This design was run with modified .lib files in place of the original ASAP7 PDK's. Gate delays, capacitances and power were changed (see the excerpt below), so these are not the results of the original ASAP7. The PDK's .lef, .gds and wire RC files are unchanged.

**src/rtl/spi_seg_pkg.sv**
```systemverilog
// Shared constants for the N-digit SPI 7-segment display driver: FSM encodings,
// encoding modes, fixed segment patterns and the hex glyph table.
package spi_seg_pkg;

  localparam int FRAME_W = 16;

  localparam logic [2:0] ST_IDLE     = 3'd0;
  localparam logic [2:0] ST_LOAD     = 3'd1;
  localparam logic [2:0] ST_ASSERT   = 3'd2;
  localparam logic [2:0] ST_SHIFT    = 3'd3;
  localparam logic [2:0] ST_DEASSERT = 3'd4;
  localparam logic [2:0] ST_DONE     = 3'd5;

  localparam logic [1:0] MODE_HEXBLANK = 2'd0;
  localparam logic [1:0] MODE_TEST     = 2'd1;
  localparam logic [1:0] MODE_HEX      = 2'd2;
  localparam logic [1:0] MODE_OFF      = 2'd3;

  localparam logic [7:0] SEG_BLANK = 8'h00;
  localparam logic [7:0] SEG_ALL   = 8'hFF;

  // Segment byte is {dp,g,f,e,d,c,b,a}; dp is never lit by the hex glyphs.
  function automatic logic [7:0] hex_seg(input logic [3:0] code);
    logic [7:0] s;
    case (code)
      4'h0: s = 8'h3F;
      4'h1: s = 8'h06;
      4'h2: s = 8'h5B;
      4'h3: s = 8'h4F;
      4'h4: s = 8'h66;
      4'h5: s = 8'h6D;
      4'h6: s = 8'h7D;
      4'h7: s = 8'h07;
      4'h8: s = 8'h7F;
      4'h9: s = 8'h6F;
      4'hA: s = 8'h77;
      4'hB: s = 8'h7C;
      4'hC: s = 8'h39;
      4'hD: s = 8'h5E;
      4'hE: s = 8'h79;
      default: s = 8'h71;
    endcase
    return s;
  endfunction

endpackage

```
**src/rtl/seg7_encode.sv**
```systemverilog
// Combinational digit-code to segment-byte encoder, selected by display mode.
module seg7_encode
  import spi_seg_pkg::*;
#(
  parameter logic [3:0] BLANK_CODE = 4'hF
) (
  input  logic [3:0] code,
  input  logic [1:0] mode,
  output logic [7:0] seg
);

  always_comb begin
    seg = SEG_BLANK;
    case (mode)
      MODE_HEXBLANK: seg = (code == BLANK_CODE) ? SEG_BLANK : hex_seg(code);
      MODE_TEST:     seg = SEG_ALL;
      MODE_HEX:      seg = hex_seg(code);
      default:       seg = SEG_BLANK;
    endcase
  end

endmodule

```
**src/rtl/spi_seg_display_n.sv**
```systemverilog
// SPI mode-0 driver for an N-digit 7-segment module: one {address, segment}
// frame per digit, MSB first, with the last MISO word kept in rx_data.
module spi_seg_display_n
  import spi_seg_pkg::*;
#(
  parameter int         NUM_DIGITS = 8,
  parameter int         CLK_DIV    = 4,
  parameter logic [7:0] ADDR_BASE  = 8'h01,
  parameter logic [3:0] BLANK_CODE = 4'hF
) (
  input  logic                    clk,
  input  logic                    rst,
  input  logic                    set,
  input  logic [4*NUM_DIGITS-1:0] din,
  input  logic                    start,
  input  logic [1:0]              mode,
  output logic                    busy,
  output logic                    done,
  output logic                    ss,
  output logic                    mosi,
  input  logic                    miso,
  output logic                    sclk,
  output logic [FRAME_W-1:0]      rx_data,
  output logic [2:0]              state
);

  localparam int             DW       = $clog2(CLK_DIV + 1);
  localparam logic [DW-1:0]  DIV_LAST = DW'(CLK_DIV - 1);
  localparam logic [3:0]     IDX_LAST = 4'(NUM_DIGITS - 1);

  // Request protocol: a 0->1 edge on start seen in IDLE is accepted; busy is
  // high from the next cycle until the single-cycle done pulse, and any start
  // edge or set seen while busy is discarded rather than queued.
  logic [4*NUM_DIGITS-1:0] shadow;
  logic                    start_q;
  logic [1:0]              mode_q;
  logic [3:0]              idx;
  logic [DW-1:0]           div_cnt;
  logic [4:0]              hcnt;
  logic [14:0]             tx_sr;
  logic [15:0]             rx_sr;
  logic [3:0]              code;
  logic [7:0]              seg;
  logic [7:0]              addr;
  logic                    div_end;

  assign div_end = (div_cnt == DIV_LAST);
  assign busy    = (state != ST_IDLE) && (state != ST_DONE);
  assign done    = (state == ST_DONE);
  assign addr    = ADDR_BASE + {4'h0, idx};

  always_comb begin
    code = 4'h0;
    for (int i = 0; i < NUM_DIGITS; i++) begin
      if (idx == 4'(i)) code = shadow[4*i +: 4];
    end
  end

  seg7_encode #(.BLANK_CODE(BLANK_CODE)) u_enc (
    .code (code),
    .mode (mode_q),
    .seg  (seg)
  );

  always_ff @(posedge clk or negedge rst) begin
    if (!rst) begin
      shadow  <= '0;
      start_q <= 1'b0;
    end else begin
      start_q <= start;
      if (set && !busy) shadow <= din;
    end
  end

  always_ff @(posedge clk or negedge rst) begin
    if (!rst) begin
      state   <= ST_IDLE;
      mode_q  <= MODE_HEXBLANK;
      idx     <= 4'h0;
      div_cnt <= '0;
      hcnt    <= 5'd0;
      tx_sr   <= '0;
      rx_sr   <= '0;
      rx_data <= '0;
      ss      <= 1'b1;
      sclk    <= 1'b0;
      mosi    <= 1'b0;
    end else begin
      case (state)
        ST_IDLE: begin
          if (start && !start_q) begin
            mode_q <= mode;
            idx    <= 4'h0;
            state  <= ST_LOAD;
          end
        end
        ST_LOAD: begin
          mosi    <= addr[7];
          tx_sr   <= {addr[6:0], seg};
          ss      <= 1'b0;
          div_cnt <= '0;
          state   <= ST_ASSERT;
        end
        ST_ASSERT: begin
          if (div_end) begin
            div_cnt <= '0;
            hcnt    <= 5'd0;
            state   <= ST_SHIFT;
          end else begin
            div_cnt <= div_cnt + 1'b1;
          end
        end
        ST_SHIFT: begin
          // Even half-periods are sclk low, odd ones sclk high.
          if (div_end) begin
            div_cnt <= '0;
            if (!hcnt[0]) begin
              sclk  <= 1'b1;
              rx_sr <= {rx_sr[14:0], miso};
              hcnt  <= hcnt + 5'd1;
            end else if (hcnt == 5'd31) begin
              sclk    <= 1'b0;
              mosi    <= 1'b0;
              ss      <= 1'b1;
              rx_data <= rx_sr;
              state   <= ST_DEASSERT;
            end else begin
              sclk  <= 1'b0;
              mosi  <= tx_sr[14];
              tx_sr <= {tx_sr[13:0], 1'b0};
              hcnt  <= hcnt + 5'd1;
            end
          end else begin
            div_cnt <= div_cnt + 1'b1;
          end
        end
        ST_DEASSERT: begin
          if (div_end) begin
            div_cnt <= '0;
            if (idx == IDX_LAST) begin
              state <= ST_DONE;
            end else begin
              idx   <= idx + 4'd1;
              state <= ST_LOAD;
            end
          end else begin
            div_cnt <= div_cnt + 1'b1;
          end
        end
        ST_DONE:  state <= ST_IDLE;
        default:  state <= ST_IDLE;
      endcase
    end
  end

endmodule

```
**config.mk**
```make
export PLATFORM = asap7
export DESIGN_NAME = spi_seg_display_n
export DESIGN_NICKNAME = d
export VERILOG_FILES = /design/src/rtl/spi_seg_pkg.sv /design/src/rtl/seg7_encode.sv /design/src/rtl/spi_seg_display_n.sv
export SDC_FILE = /design/constraint.sdc
export NUM_CORES = 1
export LEC_CHECK = 0
export ABC_CLOCK_PERIOD_IN_PS = 605
export BUFFER_PORTS_ARGS = -buffer_cell BUFx2_ASAP7_75t_R
export CAP_MARGIN = 15
export CELL_PAD_IN_SITES_DETAIL_PLACEMENT = 0
export CELL_PAD_IN_SITES_GLOBAL_PLACEMENT = 1
export CORE_MARGIN = 1.5
export CORE_UTILIZATION = 44
export CORNER = TC
export DETAILED_ROUTE_END_ITERATION = 10
export PLACE_DENSITY = 0.78
export SLEW_MARGIN = 20
export SYNTH_ARGS = -nofsm -noshare
export SYNTH_HDL_FRONTEND = slang
export SYNTH_HIERARCHICAL = 1
export SYNTH_MINIMUM_KEEP_SIZE = 0
export SYNTH_SLANG_ARGS = --single-unit
export TC_NLDM_LIB_FILES = /design/modified/asap7sc7p5t_AO_RVT_TT_nldm_211120.lib /design/modified/asap7sc7p5t_INVBUF_RVT_TT_nldm_220122.lib /design/modified/asap7sc7p5t_OA_RVT_TT_nldm_211120.lib /design/modified/asap7sc7p5t_SIMPLE_RVT_TT_nldm_211120.lib /design/modified/asap7sc7p5t_SEQ_RVT_TT_nldm_220123.lib
```
**constraint.sdc**
```tcl
# times in ps, capacitances in fF
create_clock -name clk -period 605 [get_ports clk]
set_input_delay 121 -clock clk [delete_from_list [all_inputs] [get_ports clk]]
set_output_delay 121 -clock clk [all_outputs]
set_load 2 [all_outputs]
```
**asap7_excerpts/config.mk**
```make
# Excerpt of asap7/config.mk
# A value set with ?= is a default, which the design's own settings replace.
export DONT_USE_CELLS          = *x1p*_ASAP7* *xp*_ASAP7*
export DONT_USE_CELLS          += SDF* ICG*
export IO_PLACER_H             ?= M4
export IO_PLACER_V             ?= M5
export PLACE_DENSITY ?= 0.60
export MIN_ROUTING_LAYER       ?= M2
export MIN_CLK_ROUTING_LAYER   ?= M4
export MAX_ROUTING_LAYER       ?= M7
```
**asap7_excerpts/tech.lef**
```lef
# Excerpt of asap7/lef/asap7_tech_1x_201209.lef
LAYER M2
  TYPE ROUTING ;
  DIRECTION HORIZONTAL ;
  WIDTH 0.018 ;
  PITCH 0.045 0.036 ;
END M2
LAYER M3
  TYPE ROUTING ;
  DIRECTION VERTICAL ;
  PITCH 0.036 ;
  WIDTH 0.018 ;
END M3
LAYER M4
  TYPE ROUTING ;
  DIRECTION HORIZONTAL ;
  PITCH 0.048 ;
  WIDTH 0.024 ;
END M4
LAYER M5
  TYPE ROUTING ;
  DIRECTION VERTICAL ;
  PITCH 0.048 ;
  WIDTH 0.024 ;
END M5
LAYER M6
  TYPE ROUTING ;
  DIRECTION HORIZONTAL ;
  PITCH 0.064 ;
  WIDTH 0.032 ;
END M6
LAYER M7
  TYPE ROUTING ;
  DIRECTION VERTICAL ;
  PITCH 0.064 ;
  WIDTH 0.032 ;
  TYPE ROUTING ;
  DIRECTION VERTICAL ;
END M7
# Excerpt of asap7/lef/asap7sc7p5t_28_R_1x_220121a.lef
SITE asap7sc7p5t
  CLASS CORE ;
  SIZE 0.054 BY 0.270 ;
END asap7sc7p5t
```
**asap7_excerpts/setRC.tcl**
```tcl
# Excerpt of asap7/setRC.tcl
# Resistance in kohm and capacitance in fF, per um of wire. Final timing uses extracted values instead.
set_layer_rc -layer M2 -resistance 4.62311E-02 -capacitance 1.84542E-01
set_layer_rc -layer M3 -resistance 3.63251E-02 -capacitance 1.53955E-01
set_layer_rc -layer M4 -resistance 2.03083E-02 -capacitance 1.89434E-01
set_layer_rc -layer M5 -resistance 1.93005E-02 -capacitance 1.71593E-01
set_layer_rc -layer M6 -resistance 1.18619E-02 -capacitance 1.76146E-01
set_layer_rc -layer M7 -resistance 1.25311E-02 -capacitance 1.47030E-01
set_wire_rc -signal -resistance 3.23151E-02 -capacitance 1.73323E-01
set_wire_rc -clock -resistance 5.13971E-02 -capacitance 1.44549E-01
```
**asap7_excerpts/modified/cells.lib**
```liberty
/* modified .lib (not the original values) */
/* Excerpt of the modified library that the flow read. Cells: for some kinds of gate, the type with
   the most instances after synthesis of the first run. Some cells of the worst setup path after
   layout of the first run are included. Delay tables are given for some arcs of that path, cut to
   the rows and columns near its slews and loads. Of an arc's conditions, only those that set its
   delay on the path are kept. The other tables are samples, cut to their first index points. All
   files have the units and conditions of the first. Other cells, attributes and tables are omitted.
   */
/* /design/modified/asap7sc7p5t_AO_RVT_TT_nldm_211120.lib (modified) */
library (asap7sc7p5t_AO_RVT_TT_nldm_211120) {
  delay_model : table_lookup;
  capacitive_load_unit (1,ff);
  leakage_power_unit : "1pW";
  time_unit : "1ps";
  voltage_unit : "1V";
  nom_voltage : 0.7;
  lu_table_template (delay_template_7x7_x1) {
    variable_1 : input_net_transition;
    variable_2 : total_output_net_capacitance;
  }
  power_lut_template (power_template_7x7_x1) {
    variable_1 : input_transition_time;
    variable_2 : total_output_net_capacitance;
  }
  cell (AO21x1_ASAP7_75t_R) {
    area : 0.08748;
    leakage_power () {
      value : 57.0265;
    }
    pin (Y) {
      direction : output;
      function : "(A1 * A2) + (B)";
      internal_power () {
        related_pin : "B";
        when : "(!A1 * !A2)";
        rise_power (power_template_7x7_x1) {
          index_1 ("5, 10");
          index_2 ("0.72, 1.44");
          values ( \
            "0.0535682, 0.0557168", \
            "0.0513634, 0.0533906" \
          );
        }
      }
    }
    pin (A1) {
      direction : input;
      capacitance : 0.650549;
    }
    pin (A2) {
      direction : input;
      capacitance : 0.666923;
    }
    pin (B) {
      direction : input;
      capacitance : 0.667762;
    }
  }
  cell (AO221x1_ASAP7_75t_R) {
    area : 0.1458;
    pin (Y) {
      direction : output;
      function : "(A1 * A2) + (B1 * B2) + (C)";
      timing () {
        related_pin : "B2";
        timing_sense : positive_unate;
        timing_type : combinational;
        when : "(A1 * !A2 * B1 * !C)";
        cell_fall (delay_template_7x7_x1) {
          index_1 ("10, 20, 40");
          index_2 ("0.72, 1.44, 2.88");
          values ( \
            "50.8475, 57.2117, 67.7471", \
            "55.8957, 62.27, 72.804", \
            "66.2884, 72.6838, 83.2026" \
          );
        }
      }
    }
    pin (A1) {
      direction : input;
      capacitance : 0.552135;
    }
    pin (A2) {
      direction : input;
      capacitance : 0.511999;
    }
    pin (B1) {
      direction : input;
      capacitance : 0.605868;
    }
    pin (B2) {
      direction : input;
      capacitance : 0.567396;
    }
    pin (C) {
      direction : input;
      capacitance : 0.56354;
    }
  }
}
/* /design/modified/asap7sc7p5t_INVBUF_RVT_TT_nldm_220122.lib (modified) */
library (asap7sc7p5t_INVBUF_RVT_TT_nldm_211120) {
  lu_table_template (delay_template_7x7_x1) {
    variable_1 : input_net_transition;
    variable_2 : total_output_net_capacitance;
  }
  cell (BUFx3_ASAP7_75t_R) {
    area : 0.08748;
    leakage_power () {
      value : 151.431;
    }
    pin (Y) {
      direction : output;
      function : "A";
    }
    pin (A) {
      direction : input;
      capacitance : 0.623294;
    }
  }
  cell (BUFx6f_ASAP7_75t_R) {
    area : 0.1458;
    pin (Y) {
      direction : output;
      function : "A";
      timing () {
        related_pin : "A";
        timing_sense : positive_unate;
        timing_type : combinational;
        cell_fall (delay_template_7x7_x1) {
          index_1 ("20, 40, 80, 160");
          index_2 ("2.88, 5.76, 11.52");
          values ( \
            "38.9065, 42.9664, 49.8615", \
            "49.9109, 54.1722, 61.3068", \
            "65.1087, 69.7473, 77.1797", \
            "85.6786, 90.8708, 98.9973" \
          );
        }
      }
    }
    pin (A) {
      direction : input;
      capacitance : 1.19084;
    }
  }
  cell (INVx1_ASAP7_75t_R) {
    area : 0.04374;
    leakage_power () {
      value : 39.9039;
    }
    pin (Y) {
      direction : output;
      function : "!A";
    }
    pin (A) {
      direction : input;
      capacitance : 0.68812;
    }
  }
  cell (INVx4_ASAP7_75t_R) {
    area : 0.08748;
    pin (Y) {
      direction : output;
      function : "!A";
      timing () {
        related_pin : "A";
        timing_sense : negative_unate;
        timing_type : combinational;
        cell_fall (delay_template_7x7_x1) {
          index_1 ("40, 80, 160");
          index_2 ("2.88, 5.76");
          values ( \
            "13.1951, 18.1012", \
            "17.1774, 23.968", \
            "22.1737, 31.4672" \
          );
        }
      }
    }
    pin (A) {
      direction : input;
      capacitance : 2.59346;
    }
  }
}
/* /design/modified/asap7sc7p5t_OA_RVT_TT_nldm_211120.lib (modified) */
library (asap7sc7p5t_OA_RVT_TT_nldm_211120) {
  lu_table_template (delay_template_7x7_x1) {
    variable_1 : input_net_transition;
    variable_2 : total_output_net_capacitance;
  }
  cell (OA211x2_ASAP7_75t_R) {
    area : 0.11664;
    pin (Y) {
      direction : output;
      function : "(A1 * B * C) + (A2 * B * C)";
      timing () {
        related_pin : "B";
        timing_sense : positive_unate;
        timing_type : combinational;
        when : "(A1 * !A2 * C)";
        cell_rise (delay_template_7x7_x1) {
          index_1 ("20, 40");
          index_2 ("1.44, 2.88");
          values ( \
            "30.8569, 35.0383", \
            "35.628, 39.7323" \
          );
        }
      }
    }
    pin (A1) {
      direction : input;
      capacitance : 0.541782;
    }
    pin (A2) {
      direction : input;
      capacitance : 0.573768;
    }
    pin (B) {
      direction : input;
      capacitance : 0.437131;
    }
    pin (C) {
      direction : input;
      capacitance : 0.448944;
    }
  }
  cell (OA21x2_ASAP7_75t_R) {
    area : 0.10206;
    leakage_power () {
      value : 176.044;
    }
    pin (Y) {
      direction : output;
      function : "(A1 * B) + (A2 * B)";
    }
    pin (A1) {
      direction : input;
      capacitance : 0.615699;
    }
    pin (A2) {
      direction : input;
      capacitance : 0.649229;
    }
    pin (B) {
      direction : input;
      capacitance : 0.635646;
    }
  }
}
/* /design/modified/asap7sc7p5t_SIMPLE_RVT_TT_nldm_211120.lib (modified) */
library (asap7sc7p5t_SIMPLE_RVT_TT_nldm_211120) {
  lu_table_template (delay_template_7x7_x1) {
    variable_1 : input_net_transition;
    variable_2 : total_output_net_capacitance;
  }
  power_lut_template (power_template_7x7_x1) {
    variable_1 : input_transition_time;
    variable_2 : total_output_net_capacitance;
  }
  cell (AND2x4_ASAP7_75t_R) {
    area : 0.1458;
    pin (Y) {
      direction : output;
      function : "(A * B)";
      timing () {
        related_pin : "B";
        timing_sense : positive_unate;
        timing_type : combinational;
        cell_fall (delay_template_7x7_x1) {
          index_1 ("10, 20");
          index_2 ("2.88, 5.76");
          values ( \
            "27.9343, 32.2259", \
            "33.0194, 37.3017" \
          );
        }
      }
    }
    pin (A) {
      direction : input;
      capacitance : 1.10465;
    }
    pin (B) {
      direction : input;
      capacitance : 1.06533;
    }
  }
  cell (AND3x1_ASAP7_75t_R) {
    area : 0.08748;
    leakage_power () {
      value : 88.6688;
    }
    pin (Y) {
      direction : output;
      function : "(A * B * C)";
    }
    pin (A) {
      direction : input;
      capacitance : 0.636935;
    }
    pin (B) {
      direction : input;
      capacitance : 0.597256;
    }
    pin (C) {
      direction : input;
      capacitance : 0.596473;
    }
  }
  cell (NAND2x1_ASAP7_75t_R) {
    area : 0.08748;
    leakage_power () {
      value : 51.0919;
    }
    pin (Y) {
      direction : output;
      function : "(!A) + (!B)";
      timing () {
        related_pin : "B";
        timing_sense : negative_unate;
        timing_type : combinational;
        cell_rise (delay_template_7x7_x1) {
          index_1 ("20, 40");
          index_2 ("0.72, 1.44");
          values ( \
            "24.7536, 31.2106", \
            "33.0632, 41.8729" \
          );
        }
      }
      internal_power () {
        related_pin : "B";
        rise_power (power_template_7x7_x1) {
          index_1 ("5, 10, 20");
          index_2 ("0.72, 1.44, 2.88");
          values ( \
            "0.106642, 0.110884, 0.11432", \
            "0.102447, 0.105771, 0.109615", \
            "0.0982965, 0.100825, 0.104656" \
          );
        }
      }
    }
    pin (A) {
      direction : input;
      capacitance : 1.22783;
    }
    pin (B) {
      direction : input;
      capacitance : 1.22801;
    }
  }
  cell (NOR2x1_ASAP7_75t_R) {
    area : 0.08748;
    leakage_power () {
      value : 38.5695;
    }
    pin (Y) {
      direction : output;
      function : "(!A * !B)";
      timing () {
        related_pin : "A";
        timing_sense : negative_unate;
        timing_type : combinational;
        cell_rise (delay_template_7x7_x1) {
          index_1 ("5, 10");
          index_2 ("0.72, 1.44, 2.88");
          values ( \
            "13.0096, 16.9424, 24.69", \
            "15.1173, 19.0811, 26.869" \
          );
        }
      }
    }
    pin (A) {
      direction : input;
      capacitance : 0.89121;
    }
    pin (B) {
      direction : input;
      capacitance : 0.90529;
    }
  }
  cell (OR3x1_ASAP7_75t_R) {
    area : 0.08748;
    leakage_power () {
      value : 102.738;
    }
    pin (Y) {
      direction : output;
      function : "(A) + (B) + (C)";
      timing () {
        related_pin : "A";
        timing_sense : positive_unate;
        timing_type : combinational;
        cell_fall (delay_template_7x7_x1) {
          index_1 ("10, 20");
          index_2 ("0.72, 1.44, 2.88");
          values ( \
            "36.6963, 41.6224, 49.7342", \
            "40.6286, 45.5428, 53.6447" \
          );
        }
      }
    }
    pin (A) {
      direction : input;
      capacitance : 0.502783;
    }
    pin (B) {
      direction : input;
      capacitance : 0.470103;
    }
    pin (C) {
      direction : input;
      capacitance : 0.470346;
    }
  }
  cell (TIEHIx1_ASAP7_75t_R) {
    area : 0.04374;
    leakage_power () {
      value : 0.42088;
    }
    pin (H) {
      direction : output;
      function : "1";
    }
  }
  cell (XNOR2x2_ASAP7_75t_R) {
    area : 0.16038;
    leakage_power () {
      value : 120.634;
    }
    pin (Y) {
      direction : output;
      function : "(A * B) + (!A * !B)";
      timing () {
        related_pin : "A";
        timing_sense : positive_unate;
        timing_type : combinational;
        when : "B";
        cell_rise (delay_template_7x7_x1) {
          index_1 ("5, 10");
          index_2 ("1.44, 2.88");
          values ( \
            "39.5491, 46.2235", \
            "41.6343, 48.3079" \
          );
        }
      }
    }
    pin (A) {
      direction : input;
      capacitance : 1.12828;
    }
    pin (B) {
      direction : input;
      capacitance : 1.0908;
    }
  }
}
/* /design/modified/asap7sc7p5t_SEQ_RVT_TT_nldm_220123.lib (modified) */
library (asap7sc7p5t_SEQ_RVT_TT_nldm_220123) {
  lu_table_template (delay_template_7x7) {
    variable_1 : input_net_transition;
    variable_2 : total_output_net_capacitance;
  }
  power_lut_template (passive_power_template_7x1) {
    variable_1 : input_transition_time;
  }
  cell (DFFASRHQNx1_ASAP7_75t_R) {
    area : 0.37908;
    leakage_power () {
      value : 294.326;
    }
    pin (QN) {
      direction : output;
      function : "IQN";
      timing () {
        related_pin : "CLK";
        timing_sense : non_unate;
        timing_type : rising_edge;
        cell_fall (delay_template_7x7) {
          index_1 ("40, 80");
          index_2 ("2.88, 5.76");
          values ( \
            "96.6876, 113.348", \
            "106.881, 123.546" \
          );
        }
      }
    }
    pin (CLK) {
      direction : input;
      capacitance : 0.467528;
      internal_power () {
        when : "(!D * !RESETN * !SETN * !QN)";
        rise_power (passive_power_template_7x1) {
          index_1 ("5, 10, 20");
          values ( \
            "0.146858, 0.145259, 0.142575" \
          );
        }
      }
    }
    pin (D) {
      direction : input;
      capacitance : 0.567296;
    }
    pin (RESETN) {
      direction : input;
      capacitance : 0.747188;
    }
    pin (SETN) {
      direction : input;
      capacitance : 1.09024;
    }
    ff (IQN,IQNN) {
      clear : "!SETN";
      clocked_on : "CLK";
      next_state : "!D";
      preset : "!RESETN";
    }
  }
}
```
The following results are with the modified .lib, not the original.
Word-level counts from Yosys, hierarchy flattened. Memory sizes are Yosys's and may differ from the RTL's. Index checks and enable logic that the tools add are counted.

Bitwise operators: 1. Divide/modulo/power cells: 0. Add/subtract/negate cells: 4. Shift operators: 0. $lt $le $gt $ge: 0. Equality and inequality tests: 27. Mux-type cells: 42. Multipliers: 0. Reductions and logical operators: 25.

Operator list (number): $mux 15 (3); $mux 4 (11); $pmux 15 s2 (1); $mux 3 (8); $pmux 8 s3 (1); $mux 5 (4); $reduce_and 4->1 (5); $eq 4x3->1 const B (4); $ne 2x2->1 const B (8); $pmux 3 s5 (1); $pmux 5 s2 (1); $eq 3x2->1 const B (3); $reduce_and 3->1 (3); $eq 4x2->1 const B (2); $mux 8 (1); $pmux 4 s2 (1); $reduce_bool 2->1 (4); $mux 1 (7); $eq 3x3->1 const B (2); $ne 3x3->1 const B (2); $pmux 3 s2 (1); $reduce_and 6->1 (1); $add 1x4->5 const A (1); $add 5x1->5 const B (1); 18 further kinds (23).

Input bits: 39. Memories: 2. Output and inout bits: 24. Word-level logic and storage cells: 115. Bits in read-only memories: 224. RAM bits: 0. Bits in registers: 100. Bits in latches: 0.

Memory list: (no name shown) (depth 16, bits a word 7, read ports 1, clocked after Yosys merged registers in 0, write ports 0, line spi_seg_pkg.sv:25) `case (code)`; (no name shown) (depth 16, bits a word 7, read ports 1, clocked after Yosys merged registers in 0, write ports 0, line spi_seg_pkg.sv:25).

Logic depth before layout (Yosys ltp). Gate-level depths: netlist of the first run.

Depth in word-level cells: 13. Depth in mapped cells: 15.

Cells and area by module. Netlist of the first run, hierarchy kept.

Modules (own cells, without submodules): spi_seg_display_n (instances 1, area each 72.958 µm², cells an instance 470); seg7_encode (instances 1, area each 5.220 µm², cells an instance 53).

Least setup slack after synthesis of the first run. Ideal clock, no wire load.

Kind: reg2reg. Start point: reg idx[0]. End point: reg tx_sr[1]. Arrival time: 651.9 ps. Stages on the path, launching flop included: 16. Period minus slack after synthesis: 683.8 ps. Required time: 573.1 ps. Buffers on the path: 3. Slack: -78.8 ps. Cell sequence: DFFASRHQNx1 > BUFx3 > INVx1 > BUFx3 > NAND2x1 > OA22x2 > OAI21x1 > OA21x2 > BUFx6f > AND2x2 > AO21x1 > AOI21x1 > AO21x2 > NAND2x1 > OA211x2 > AOI21x1.

Longest elaborated chain between the ends: 13.

Ends and longest elaborated chain: from (decl) (line spi_seg_display_n.sv:37) `logic [3:0] idx;`; from (signal assigned) (line spi_seg_display_n.sv:143) `idx <= idx + 4'd1;`; $logic_not 4->1 (line spi_seg_display_n.sv:55) `if (idx == 4'(i)) code = shadow[4*i +: 4];`; $mux 4 (7 in a row) (line spi_seg_display_n.sv:55); $mux 4 (*) (line spi_seg_display_n.sv:55); via code[0] (line spi_seg_display_n.sv:42) `logic [3:0] code;`; $mem_v2 16x7 / $eq 4x4->1 (equally long branches); $mux 8 (line seg7_encode.sv:15) `MODE_HEXBLANK: seg = (code == BLANK_CODE) ? SEG_BLANK : hex_seg(code);`; $pmux 8 s3 (*) (line seg7_encode.sv:14) `case (mode)`; via seg[1] (line spi_seg_display_n.sv:43) `logic [7:0] seg;`; $pmux 15 s2 (*) (line spi_seg_display_n.sv:89) `case (state)`; to (signal assigned) (line spi_seg_display_n.sv:99) `tx_sr <= {addr[6:0], seg};`; to (signal assigned) (line spi_seg_display_n.sv:130) `tx_sr <= {tx_sr[13:0], 1'b0};`; to (decl) (line spi_seg_display_n.sv:40) `logic [14:0] tx_sr;`.

Mark *: on every way through the listed nets, which the timed path passes. The rest lies on a longest branch. A chain may end at the register's enable or synchronous reset.

Final worst setup path of the first run.
Start point: reg idx[0]. End point: reg tx_sr[5].

The elaborated chain is that of the path after synthesis.

Cells and area after synthesis of the first run, for the excerpt's cell types.
Instances and area: DFFASRHQNx1 (number 100, total area 37.908 µm²); AO21x1 (number 56, total area 4.899 µm²); NAND2x1 (number 48, total area 4.199 µm²); NOR2x1 (number 40, total area 3.499 µm²); INVx1 (number 37, total area 1.618 µm²); OA21x2 (number 33, total area 3.368 µm²); AND3x1 (number 20, total area 1.750 µm²); OR3x1 (number 20, total area 1.750 µm²); OA211x2 (number 17, total area 1.983 µm²); BUFx3 (number 11, total area 0.962 µm²); BUFx6f (number 8, total area 1.166 µm²); AO221x1 (number 3, total area 0.437 µm²); XNOR2x2 (number 2, total area 0.321 µm²); AND2x4 (number 1, total area 0.146 µm²); INVx4 (number 1, total area 0.087 µm²); TIEHIx1 (number 1, total area 0.044 µm²); types not in the excerpt (27) (number 125, total area 14.041 µm²); total (number 523, total area 78.178 µm²).

Cell delays on the worst setup path of the routed design of the first run. Extracted parasitics: loads include the wires, and delays are computed at the effective capacitance, not at the whole load.

Kind: reg2reg. Clock arrival at the launching flip-flop: 131.0 ps.

Arcs: DFFASRHQNx1 (pins CLK->QN, transitions rise->fall, wire delay to the input 0.0 ps, input slew 53.6 ps, load 5.16 fF, cell delay 113.1 ps, output arrival 244.1 ps); BUFx6f (pins A->Y, transitions fall->fall, wire delay to the input 0.6 ps, input slew 68.3 ps, load 6.40 fF, cell delay 65.7 ps, output arrival 310.4 ps); BUFx6f (pins A->Y, transitions fall->fall, wire delay to the input 0.8 ps, input slew 26.5 ps, load 1.91 fF, cell delay 41.0 ps, output arrival 352.3 ps); AND2x4 (pins B->Y, transitions fall->fall, wire delay to the input 0.1 ps, input slew 13.2 ps, load 0.80 fF, cell delay 26.5 ps, output arrival 378.9 ps); AO21x1 (pins B->Y, transitions fall->fall, wire delay to the input 0.1 ps, input slew 10.9 ps, load 0.63 fF, cell delay 38.8 ps, output arrival 417.7 ps); OR3x1 (pins A->Y, transitions fall->fall, wire delay to the input 0.0 ps, input slew 17.8 ps, load 1.29 fF, cell delay 43.6 ps, output arrival 461.4 ps); NAND2x1 (pins B->Y, transitions fall->rise, wire delay to the input 0.1 ps, input slew 22.8 ps, load 0.72 fF, cell delay 25.9 ps, output arrival 487.3 ps); OA21x2 (pins A2->Y, transitions rise->rise, wire delay to the input 0.1 ps, input slew 32.0 ps, load 7.74 fF, cell delay 42.3 ps, output arrival 529.7 ps); INVx4 (pins A->Y, transitions rise->fall, wire delay to the input 1.4 ps, input slew 41.6 ps, load 4.22 fF, cell delay 15.5 ps, output arrival 546.6 ps); AO21x1 (pins B->Y, transitions fall->fall, wire delay to the input 0.2 ps, input slew 18.2 ps, load 1.39 fF, cell delay 47.8 ps, output arrival 594.6 ps); AO221x1 (pins B2->Y, transitions fall->fall, wire delay to the input 0.1 ps, input slew 25.7 ps, load 0.88 fF, cell delay 60.3 ps, output arrival 654.9 ps); AO21x2 (pins A1->Y, transitions fall->fall, wire delay to the input 0.1 ps, input slew 24.7 ps, load 1.51 fF, cell delay 54.1 ps, output arrival 709.1 ps); NAND2x1 (pins B->Y, transitions fall->rise, wire delay to the input 0.2 ps, input slew 21.6 ps, load 0.47 fF, cell delay 23.1 ps, output arrival 732.5 ps); OA211x2 (pins B->Y, transitions rise->rise, wire delay to the input 0.0 ps, input slew 35.1 ps, load 1.39 fF, cell delay 34.3 ps, output arrival 766.8 ps); AOI21x1 (pins B->Y, transitions rise->fall, wire delay to the input 0.1 ps, input slew 14.6 ps, load 0.64 fF, cell delay 16.3 ps, output arrival 783.2 ps).

Arrival time: 783.2 ps. Required time: 726.0 ps. Slack: -57.2 ps.

The following results are with the modified .lib, not the original.
==> results.yml, run 1 <==
outcome:
  status: "finished with violations"
  violations: "negative setup slack"
timing:
  fin_ws_ps: -57.2
  setup_tns_ps: -311
  finalCritPeriodShare_pct: 109
  rsz0062_at_grt: "true"
  fin_crit_ps: 662
  relSlewSlack_pct: 33.4
  hold_viol_final: 0
  fmax_ghz: 1.51
  finalMaxSlewViolations: 0
  finClkSkew_ps: 9.35
  finalSetupViolCount: 7
  tightest_slew_ps: 213
critical_path:
  worstSetupStartpointType: "register"
  ff2ff_path_depth: 14
  critical_path_required_ps: 726
  cp_slowest_cell: "DFFASRHQNx1"
  critPathBufInv: 3
  cp.arrival_ps: 783
  cp-end-kind: "register"
  max_stage_delay_ps: 113
  crit_family: "compound AO/OA/AOI/OAI gates"
  worstSetupPathType: "reg2reg"
  crit_chain: "BUFx6f -> BUFx6f -> AND2x4 -> AO21x1 -> OR3x1 -> NAND2x1 -> OA21x2 -> INVx4 -> AO21x1 -> AO221x1 -> AO21x2 -> NAND2x1 -> OA211x2 -> AOI21x1"
  critPathMaxFanout: 8
  critical_path_depth: 14
grt:
  grt_pass1_wl_microns: 2470
  grtUsageTotal_pct: 7.00
  grt_pass1_vias: 5057
  grt_overflow_total: 0
  grt_start_max_net_pins: 43
cts:
  cts_max_level: 3
  cts_buffers: 9
  clock_sinks: 100
  cts_tree: "built"
  clockRootBuffer: "BUFx4"
  clock_path_buffers: 2
  clock_latency_ps: 132
  clk_pin_slew_worst_paths_ps: 54
route:
  firstDrtPassIters: 3
  ant_nets: 0
  drt_wl_total_microns: 1500
  wl_per_cell_microns: 1.84
  vias_per_cell: 6.63
  vias: 5393
  drt_iter0_markers: 172
  post-route-drc-count: 0
synth:
  synthArstFlopShare_pct: 100
  synth_ff_type: "DFFASRHQNx1"
  synth_compound_area_share_pct: 23.1
  synth-simple-area-share_pct: 20.6
  synth_comb_area_leader: "compound AO/OA/AOI/OAI gates"
  syn_area_per_cell_sq_um: 0.149
  seq_area_frac_synth_pct: 48.5
  synth_seq_cells: 100
  ys_types: 43
  synthAdderAreaFrac_pct: 0
  synthCells: 523
  synthXorXnorAreaFrac_pct: 0.615
  yosysWarnings: 33
  netlist_area_sq_um: 78.2
floorplan:
  boundaryPins: 63
  fp.dieH_microns: 16.3
  die_x_microns: 16.3
  coreArea_sq_um: 172
  initial_core_util_pct: 45.4
  dieArea_sq_um: 267
  rows: 48
power:
  power.internal_mw: 0.457
  p_per_area_nw_per_um2: 9730
  p_leak_nw: 54.8
  seqPwrFrac_pct: 26.6
  switching_share_pct: 50.0
  clkPwrFrac_pct: 14.5
  pwr-share-comb_pct: 58.9
  ir_drop_v: 0.00297
  netSwitchingPower_mw: 0.457
layout:
  fin_cells: 813
  fin_nets: 751
  fillers: 924
  syn_to_final_growth_pct: 20.0
  diodes: 0
  post-route-util_pct: 54.5
  layout-drive-gt1-share_pct: 31.7
place:
  portBuffers: 62
  dp_hpwl_microns: 1120
  gp_congestion: 0.536
  placed_cells: 790
worst_hold_path:
  hold_path_class: "in2reg"
  holdPathStages: 2
flow_run:
  drv_cap: 0
==> sequential cells by signal (all words and copies together), names as in the netlist <==
signal   flops
mode_q       2
state        3
start_q      1
sclk         1
div_cnt      3
mosi         1
rx_data     16
ss           1
idx          4
tx_sr       15
shadow      32
rx_sr       16
hcnt         5
==> placed cells by master, fill, tap and decap left out, types with 4 or more instances in the layout <==
cell type	n
NAND2x1	46
BUFx6f	11
AOI21x1	30
OR4x1	9
NOR2x1	39
AO21x1	55
OAI21x1	8
AND3x1	20
OA211x2	17
TIEHIx1	100
AND4x1	4
OR2x2	8
OA21x2	33
OAI22x1	10
BUFx3	35
DFFASRHQNx1	100
OR3x1	20
BUFx4	9
AO21x2	4
INVx1	36
BUFx2	64
AND2x2	16
==> per-layer routing <==
| metal | vias to the layer above | part of all wire, % | routed length, microns | global-route usage [%] |
|---|---|---|---|---|
| M1 | 2068 | - | - | - |
| M2 | 3006 | 41 | 607 | 16.6 |
| M3 | 275 | 48 | 722 | 13.4 |
| M4 | 44 | 7.6 | 114 | 1.90 |
| M5 | 0 | 3.4 | 51 | 2.34 |
| M6 | 0 | 0 | 0 | 0 |
| M7 | - | 0 | 0 | 0 |
==> through the flow <==
| stage | instance area [sq um] | power (mW) | setup slack (ps) | hold slack (ps) |
|---|---|---|---|---|
| global placement | 90.6 | 0.759 | -71.6 | 70.8 |
| global route | 93.8 | 0.956 | -70.3 | 13.3 |
| floorplan | 82.8 | 0.672 | -34.1 | 68.1 |
| finish | 93.8 | 0.913 | -57.2 | 24.6 |
| detailed placement | 90.8 | 0.771 | -71.3 | 71.1 |
| CTS | 93.6 | 0.913 | -55.3 | 3.40 |
==> synth_stat cells (2+ instances only) <==
library cell / instances / share of area (%)
AND2x2: 17 / 1.9
AND3x1: 20 / 2.2
AND4x1: 4 / 0.52
AND5x1: 2 / 0.30
AO21x1: 56 / 6.3
AO21x2: 3 / 0.39
AO221x1: 3 / 0.56
AO32x1: 3 / 0.45
AOI21x1: 30 / 4.5
BUFx12f: 2 / 0.67
BUFx2: 11 / 1.0
BUFx3: 11 / 1.2
BUFx6f: 8 / 1.5
DFFASRHQNx1: 100 / 48
INVx1: 37 / 2.1
INVx2: 2 / 0.15
NAND2x1: 48 / 5.4
NAND3x1: 2 / 0.41
NOR2x1: 40 / 4.5
OA211x2: 17 / 2.5
OA21x2: 33 / 4.3
OA22x2: 2 / 0.37
OAI21x1: 8 / 1.2
OAI22x1: 10 / 1.9
OR2x2: 8 / 0.90
OR3x1: 20 / 2.2
OR4x1: 9 / 1.2
XNOR2x2: 2 / 0.41
==> final cells by class <==
type / count / area [sq um] / area share [%]
Sequential cell: 100 / 37.9 / 40.4
Inverter: 42 / 2.03 / 2.16
Timing Repair Buffer: 112 / 9.56 / 10.2
Tap cell: 96 / 2.80 / 2.98
Tie cell: 100 / 4.37 / 4.66
Clock inverter: 3 / 0.233 / 0.249
Clock buffer: 13 / 2.03 / 2.16
Multi-Input combinational cell: 347 / 34.9 / 37.2
==> cells by family after synthesis <==
logic type,Yosys count
AO/OA/AOI/OAI,168
flip-flops,100
buffers and inverters,75
XOR/XNOR,3
AND/OR/NAND/NOR,176
other,1
==> power groups by stage <==
stage / registers (mW) / clock network [mW] / logic (mW)
2_1_floorplan: 0.225 / 0 / 0.447
6_report: 0.243 / 0.132 / 0.538
4_1_cts: 0.243 / 0.135 / 0.535
5_1_grt: 0.249 / 0.141 / 0.566
3_3_place_gp: 0.246 / 0 / 0.513
3_5_place_dp: 0.247 / 0 / 0.525
==> repair_timing <==
action	CTS	global route
gates cloned	0	0
endpoints found under the setup margin	7	7
gates resized for setup	4	0
pin swaps	5	3
setup buffers	3	1
hold buffers	1	2
endpoints found under the hold margin	1	3
==> worst paths after layout <==
path / slack (ps) / startpoint / end
max: -57 / idx[0]$_DFFE_PN0P_ / tx_sr[5]$_DFFE_PN0P_
min: 25 / din[14] / shadow[14]$_DFFE_PN0P_
min in group asynchronous: 40 / rst / shadow[20]$_DFFE_PN0P_
max in group asynchronous: 401 / rst / rx_sr[3]$_DFFE_PN0P_
min reg2reg: 67 / tx_sr[13]$_DFFE_PN0P_ / tx_sr[14]$_DFFE_PN0P_
max reg2reg: -57 / idx[0]$_DFFE_PN0P_ / tx_sr[5]$_DFFE_PN0P_
Note: power is estimated with default switching activity, not from simulation.
==> inputs of run 2 (changes only) <==
--- a/config.mk
+++ b/config.mk
@@ -6,7 +6,7 @@
 export NUM_CORES = 1
 export LEC_CHECK = 0
 export ABC_CLOCK_PERIOD_IN_PS = 605
-export BUFFER_PORTS_ARGS = -buffer_cell BUFx2_ASAP7_75t_R
+export BUFFER_PORTS_ARGS = -buffer_cell BUFx4_ASAP7_75t_R
 export CAP_MARGIN = 15
 export CELL_PAD_IN_SITES_DETAIL_PLACEMENT = 0
 export CELL_PAD_IN_SITES_GLOBAL_PLACEMENT = 1
@@ -15,6 +15,7 @@
 export CORNER = TC
 export DETAILED_ROUTE_END_ITERATION = 10
 export PLACE_DENSITY = 0.78
+export RECOVER_POWER = 100
 export SLEW_MARGIN = 20
 export SYNTH_ARGS = -nofsm -noshare
 export SYNTH_HDL_FRONTEND = slang
The following results are with the modified .lib, not the original.
==> run 2 against run 1 <==
Net effect: the flow still finishes with violations (negative setup slack); largest power group unchanged; clock power shrank 22%; power shrank 1.5%; clock skew grew 1.0 ps; design area grew 1.4%.
==> results.yml, run 2 (synthesis gave the netlist of run 1 again) <==
outcome:
  violations: "negative setup slack"
  status: "finished with violations"
timing:
  holdWs_ps: 22.5
  tightest_slew_ps: 248
  fin_crit_ps: 650
  finalMaxSlewViolations: 0
  fmax_ghz: 1.54
  setup_tns_ps: -262
  rsz0062_at_grt: "true"
  relSlewSlack_pct: 22.4
  finalCritPeriodShare_pct: 107
  hold_viol_final: 0
  finClkSkew_ps: 10.4
  finalSetupViolCount: 9
  fin_ws_ps: -44.8
power:
  p_per_area_nw_per_um2: 9450
  p_leak_nw: 56.9
  p_total_mw: 0.899
  ir_drop_v: 0.00357
floorplan:
  coreArea_sq_um: 172
  die_x_microns: 16.3
  rows: 48
  fp.dieH_microns: 16.3
  boundaryPins: 63
  dieArea_sq_um: 267
  initial_core_util_pct: 45.4
grt:
  grt_pass1_vias: 4988
  grtUsageTotal_pct: 6.93
  m3_usage_pct: 13.0
  grt_pass1_wl_microns: 2450
  grt_start_max_net_pins: 63
  grt_overflow_total: 0
  busiest_layer: "M2"
  use_m4_pct: 1.79
  grt.m2_usage_pct: 17.0
worst_hold_path:
  holdPathStages: 2
  hold_path_class: "in2reg"
layout:
  stdcell_area_sq_um: 95.1
  top_regs: "shadow: 32 flops, rx_data: 16 flops, rx_sr: 16 flops"
  layout-drive-gt1-share_pct: 31.8
  syn_to_final_growth_pct: 21.7
  regMostFlops: "shadow"
  fin_nets: 757
  diodes: 0
  fillers: 967
  largest_reg_flops: 32
  mostFrequentLayoutCells: "DFFASRHQNx1, TIEHIx1, BUFx4"
place:
  portBuffers: 62
  gp_congestion: 0.539
  dp_hpwl_microns: 1120
  place_area_sq_um: 92.5
cts:
  clock_path_buffers: 2
  cts_buffers: 9
  cts_tree: "built"
  clock_latency_ps: 132
  clockRootBuffer: "BUFx4"
  cts_max_level: 3
  clock_sinks: 100
  clk_pin_slew_worst_paths_ps: 55
critical_path:
  ff2ff_path_depth: 13
  worstSetupPathType: "reg2reg"
  cp-end-kind: "register"
  worstSetupStartpointType: "register"
  critical_path_required_ps: 726
  cp.arrival_ps: 771
  critPathMaxFanout: 6
route:
  ant_nets: 0
  vias: 5437
  firstDrtPassIters: 4
  post-route-drc-count: 0
  wl_per_cell_microns: 1.83
  drt_wl_total_microns: 1500
  drt_iter0_markers: 179
  vias_per_cell: 6.64
flow_run:
  drv_cap: 0
-- run 2: critical path, cell delays in order, from the launching register on --
cell and delay (ps):
DFFASRHQNx1 125, BUFx6f 72, AND2x4 32, AO21x1 38, OR3x1 46, NAND2x1 33, OA21x2 44, INVx4 16
AO21x1 48, AO221x1 59, AO21x2 53, NAND2x1 23, OA211x2 33, AOI21x1 17
-- run 2: path summary, 6_finish.rpt --
kind | start | end | slack, ps
min in group asynchronous | rst | shadow[28]$_DFFE_PN0P_ | 28
worst min-delay path | miso | rx_sr[0]$_DFFE_PN0P_ | 23
worst max-delay path | idx[0]$_DFFE_PN0P_ | tx_sr[5]$_DFFE_PN0P_ | -45
worst max register to register | idx[0]$_DFFE_PN0P_ | tx_sr[5]$_DFFE_PN0P_ | -45
max in group asynchronous | rst | tx_sr[9]$_DFFE_PN0P_ | 57
worst min register to register | mosi$_DFFE_PN0P_ | mosi$_DFFE_PN0P_ | 68
-- run 2: cell type report --
| type | count | area, sq um | area share [%] |
|---|---|---|---|
| flip-flops and latches | 100 | 37.9 | 39.8 |
| well taps | 96 | 2.80 | 2.94 |
| tie cells | 100 | 4.37 | 4.60 |
| clock buffers | 12 | 1.22 | 1.29 |
| repair buffers | 117 | 11.4 | 12.0 |
| multi-input cells | 348 | 35.1 | 36.9 |
| inverters | 42 | 1.94 | 2.04 |
| clock inverters | 4 | 0.350 | 0.368 |
-- run 2: timing repair --
item                       4_1_cts  5_1_grt
pin swaps                        4        6
setup buffers                    4        6
gates cloned                     1        0
hold buffers                     0        2
gates resized for setup          9        1
hold endpoints to repair         0       11
setup endpoints to repair        7        8
-- run 2: where the power goes --
group          internal (mW)  switching (mW)
clock network         0.0361          0.0672
registers              0.157          0.0849
logic                  0.246           0.309
total                  0.439           0.461
-- run 2: through the flow --
stage	instances	utilization, %	worst slack [ps]
2_1_floorplan	622	-	-34.1
3_3_place_gp	786	53.6	-61.1
3_5_place_dp	788	53.7	-58.7
4_1_cts	809	55.1	-42.2
5_1_grt	819	55.3	-57.6
6_report	819	55.3	-44.8
-- run 2: layer usage --
layer  up-vias  routed length, microns
M5           0                      47
M4          40                     112
M2        3039                     617
M7           -                       0
M3         276                     718
M1        2082                       -
M6           0                       0
==> inputs of run 3 (changes only) <==
--- a/config.mk
+++ b/config.mk
@@ -14,6 +14,7 @@
 export CORE_UTILIZATION = 44
 export CORNER = TC
 export DETAILED_ROUTE_END_ITERATION = 10
+export MAX_ROUTING_LAYER = M5
 export PLACE_DENSITY = 0.78
 export RECOVER_POWER = 100
 export SLEW_MARGIN = 20
The following results are with the modified .lib, not the original.
==> run 3 against run 2 <==
Net effect: the flow still finishes with violations (negative setup slack); sequential power barely moved; critical path depth did not move; power fell by 1.3%; sequential share of layout area rose by 0.13 points; maximum frequency fell by 0.85%; combinational power fell by 2%; largest cell class unchanged; largest power group unchanged.
==> results.yml, run 3 (synthesis gave the netlist of run 1 again) <==
grt:
  grt_overflow_total: 0
  grt_pass1_wl_microns: 2450
  grt_pass1_vias: 4989
  grtUsageTotal_pct: 9.05
  grt_start_max_net_pins: 63
route:
  m2Wirelength_microns: 647
  firstDrtPassIters: 4
  post-route-drc-count: 0
  ant_nets: 0
  drt_wl_total_microns: 1500
  wl_per_cell_microns: 1.84
  drt_iter0_markers: 137
  routed-wl-m3_microns: 711
  vias: 5396
  wl_m4_microns: 90
  vias_per_cell: 6.60
layout:
  layout-drive-gt1-share_pct: 31.9
  fillers: 958
  top_regs: "shadow: 32 flops, rx_data: 16 flops, rx_sr: 16 flops"
  regMostFlops: "shadow"
  largest_reg_flops: 32
  mostFrequentLayoutCells: "DFFASRHQNx1, TIEHIx1, BUFx4"
  regArea_sq_um: 37.9
  diodes: 0
  multi_input_area_sq_um: 35.0
  fin_cells: 818
  syn_to_final_growth_pct: 21.3
  post-route-util_pct: 55.1
  fin_nets: 756
worst_hold_path:
  hp-start: "miso"
  worstHoldEndpoint: "rx_sr[0]$_DFFE_PN0P_"
  hold_path_class: "in2reg"
  holdPathStages: 2
critical_path:
  cp-end-kind: "register"
  worstReg2RegEnd: "tx_sr[5]$_DFFE_PN0P_"
  worstSetupPathType: "reg2reg"
  crit_chain: "BUFx6f -> AND2x4 -> AO21x1 -> OR3x1 -> NAND2x1 -> OA21x2 -> INVx4 -> AO21x1 -> AO221x1 -> AO21x2 -> NAND2x1 -> OA211x2 -> AOI21x1"
  reg2reg_from: "idx[0]$_DFFE_PN0P_"
  r2r_slack_ps: -50
  critPathMaxFanout: 6
  cp.arrival_ps: 776
  critPathBufInv: 2
  ff2ff_path_depth: 13
  cp_slowest_cell: "DFFASRHQNx1"
  crit_family: "compound AO/OA/AOI/OAI gates"
  max_stage_delay_ps: 126
  critical_path_required_ps: 726
  worstSetupStartpointType: "register"
flow_run:
  drv_cap: 0
timing:
  relSlewSlack_pct: 21.9
  fmax_ghz: 1.53
  rsz0062_at_grt: "true"
  finalCritPeriodShare_pct: 108
  finClkSkew_ps: 10.9
  finalMaxSlewViolations: 0
  fin_crit_ps: 655
  hold_viol_final: 0
  finalSetupViolCount: 8
  fin_ws_ps: -50.4
  tightest_slew_ps: 250
place:
  portBuffers: 62
  gp_congestion: 0.580
  dp_hpwl_microns: 1110
  placed_cells: 788
floorplan:
  dieArea_sq_um: 267
  initial_core_util_pct: 45.4
  coreArea_sq_um: 172
  fp.dieH_microns: 16.3
  rows: 48
  die_x_microns: 16.3
  boundaryPins: 63
cts:
  cts_max_level: 3
  clock_sinks: 100
  clock_path_buffers: 2
  cts_tree: "built"
  cts_buffers: 9
  clk_pin_slew_worst_paths_ps: 56
  clock_latency_ps: 133
  clockRootBuffer: "BUFx4"
power:
  p_per_area_nw_per_um2: 9360
  p_leak_nw: 56.4
  ir_drop_v: 0.00308
outcome:
  violations: "negative setup slack"
  status: "finished with violations"
-- run 3: changes by cell type in the layout (fill, tap and decap cells not counted), sizes merged --
cell  change
BUF       -1
-- run 3: final cells by class --
class	count	share of cell area [%]
Clock buffer	12	1.29
Clock inverter	4	0.369
Inverter	42	2.06
Multi-Input combinational cell	348	36.9
Sequential cell	100	40.0
Tap cell	96	2.95
Tie cell	100	4.61
Timing Repair Buffer	116	11.8
-- run 3: repair_timing --
item / in CTS / in global routing
pin swaps: 3 / 2
hold endpoints to repair: 1 / 10
cloned: 1 / 0
setup buffers: 3 / 6
gates resized for setup: 6 / 0
hold buffers: 1 / 1
setup endpoints to repair: 7 / 8
-- run 3: through the flow --
stage               power (mW)  instance area, sq um  hold slack, ps  worst slack [ps]  TNS (ps)
CTS                      0.894                  94.7            16.9             -45.0      -251
floorplan                0.672                  82.8            68.1             -34.1      -107
detailed placement       0.777                  92.5            71.3             -62.5      -373
global placement         0.764                  92.2            70.4             -61.2      -389
global route             0.930                  94.8            11.4             -65.1      -412
finish                   0.888                  94.8            21.0             -50.4      -271
-- run 3: per-layer routing --
layer	GRT usage, %	vias to the layer above	share of wire (%)
M7	-	-	0
M6	-	0	0
M3	12.8	264	47
M4	1.48	45	6.0
M5	2.32	0	3.5
M1	-	2080	-
M2	17.6	3007	43
-- run 3: worst register-to-register path, delay by kind of cell, from the launching register on --
| family | cells | stage delay, ps |
|---|---|---|
| AOI/OAI and AO/OA | 7 | 294 |
| and+or+nand+nor | 4 | 138 |
| DFF | 1 | 126 |
| buffers and inverters | 2 | 87 |
-- run 3: report_power, final --
part	switching (mW)	internal, mW	total [mW]
sequential	0.0858	0.157	0.243
combinational	0.305	0.236	0.541
clock	0.0679	0.0361	0.104
-- run 3: how the worst max path moves through the flow --
stage	startpoint	endpoint	slack [ps]	cells past startpoint
CTS	idx[0]$_DFFE_PN0P_	tx_sr[5]$_DFFE_PN0P_	-45	12
global route	idx[0]$_DFFE_PN0P_	tx_sr[5]$_DFFE_PN0P_	-65	13
detailed placement	idx[0]$_DFFE_PN0P_	tx_sr[5]$_DFFE_PN0P_	-63	12
floorplan	idx[1]$_DFFE_PN0P_	tx_sr[1]$_DFFE_PN0P_	-34	15
global placement	idx[0]$_DFFE_PN0P_	tx_sr[4]$_DFFE_PN0P_	-61	11
finish	idx[0]$_DFFE_PN0P_	tx_sr[5]$_DFFE_PN0P_	-50	13
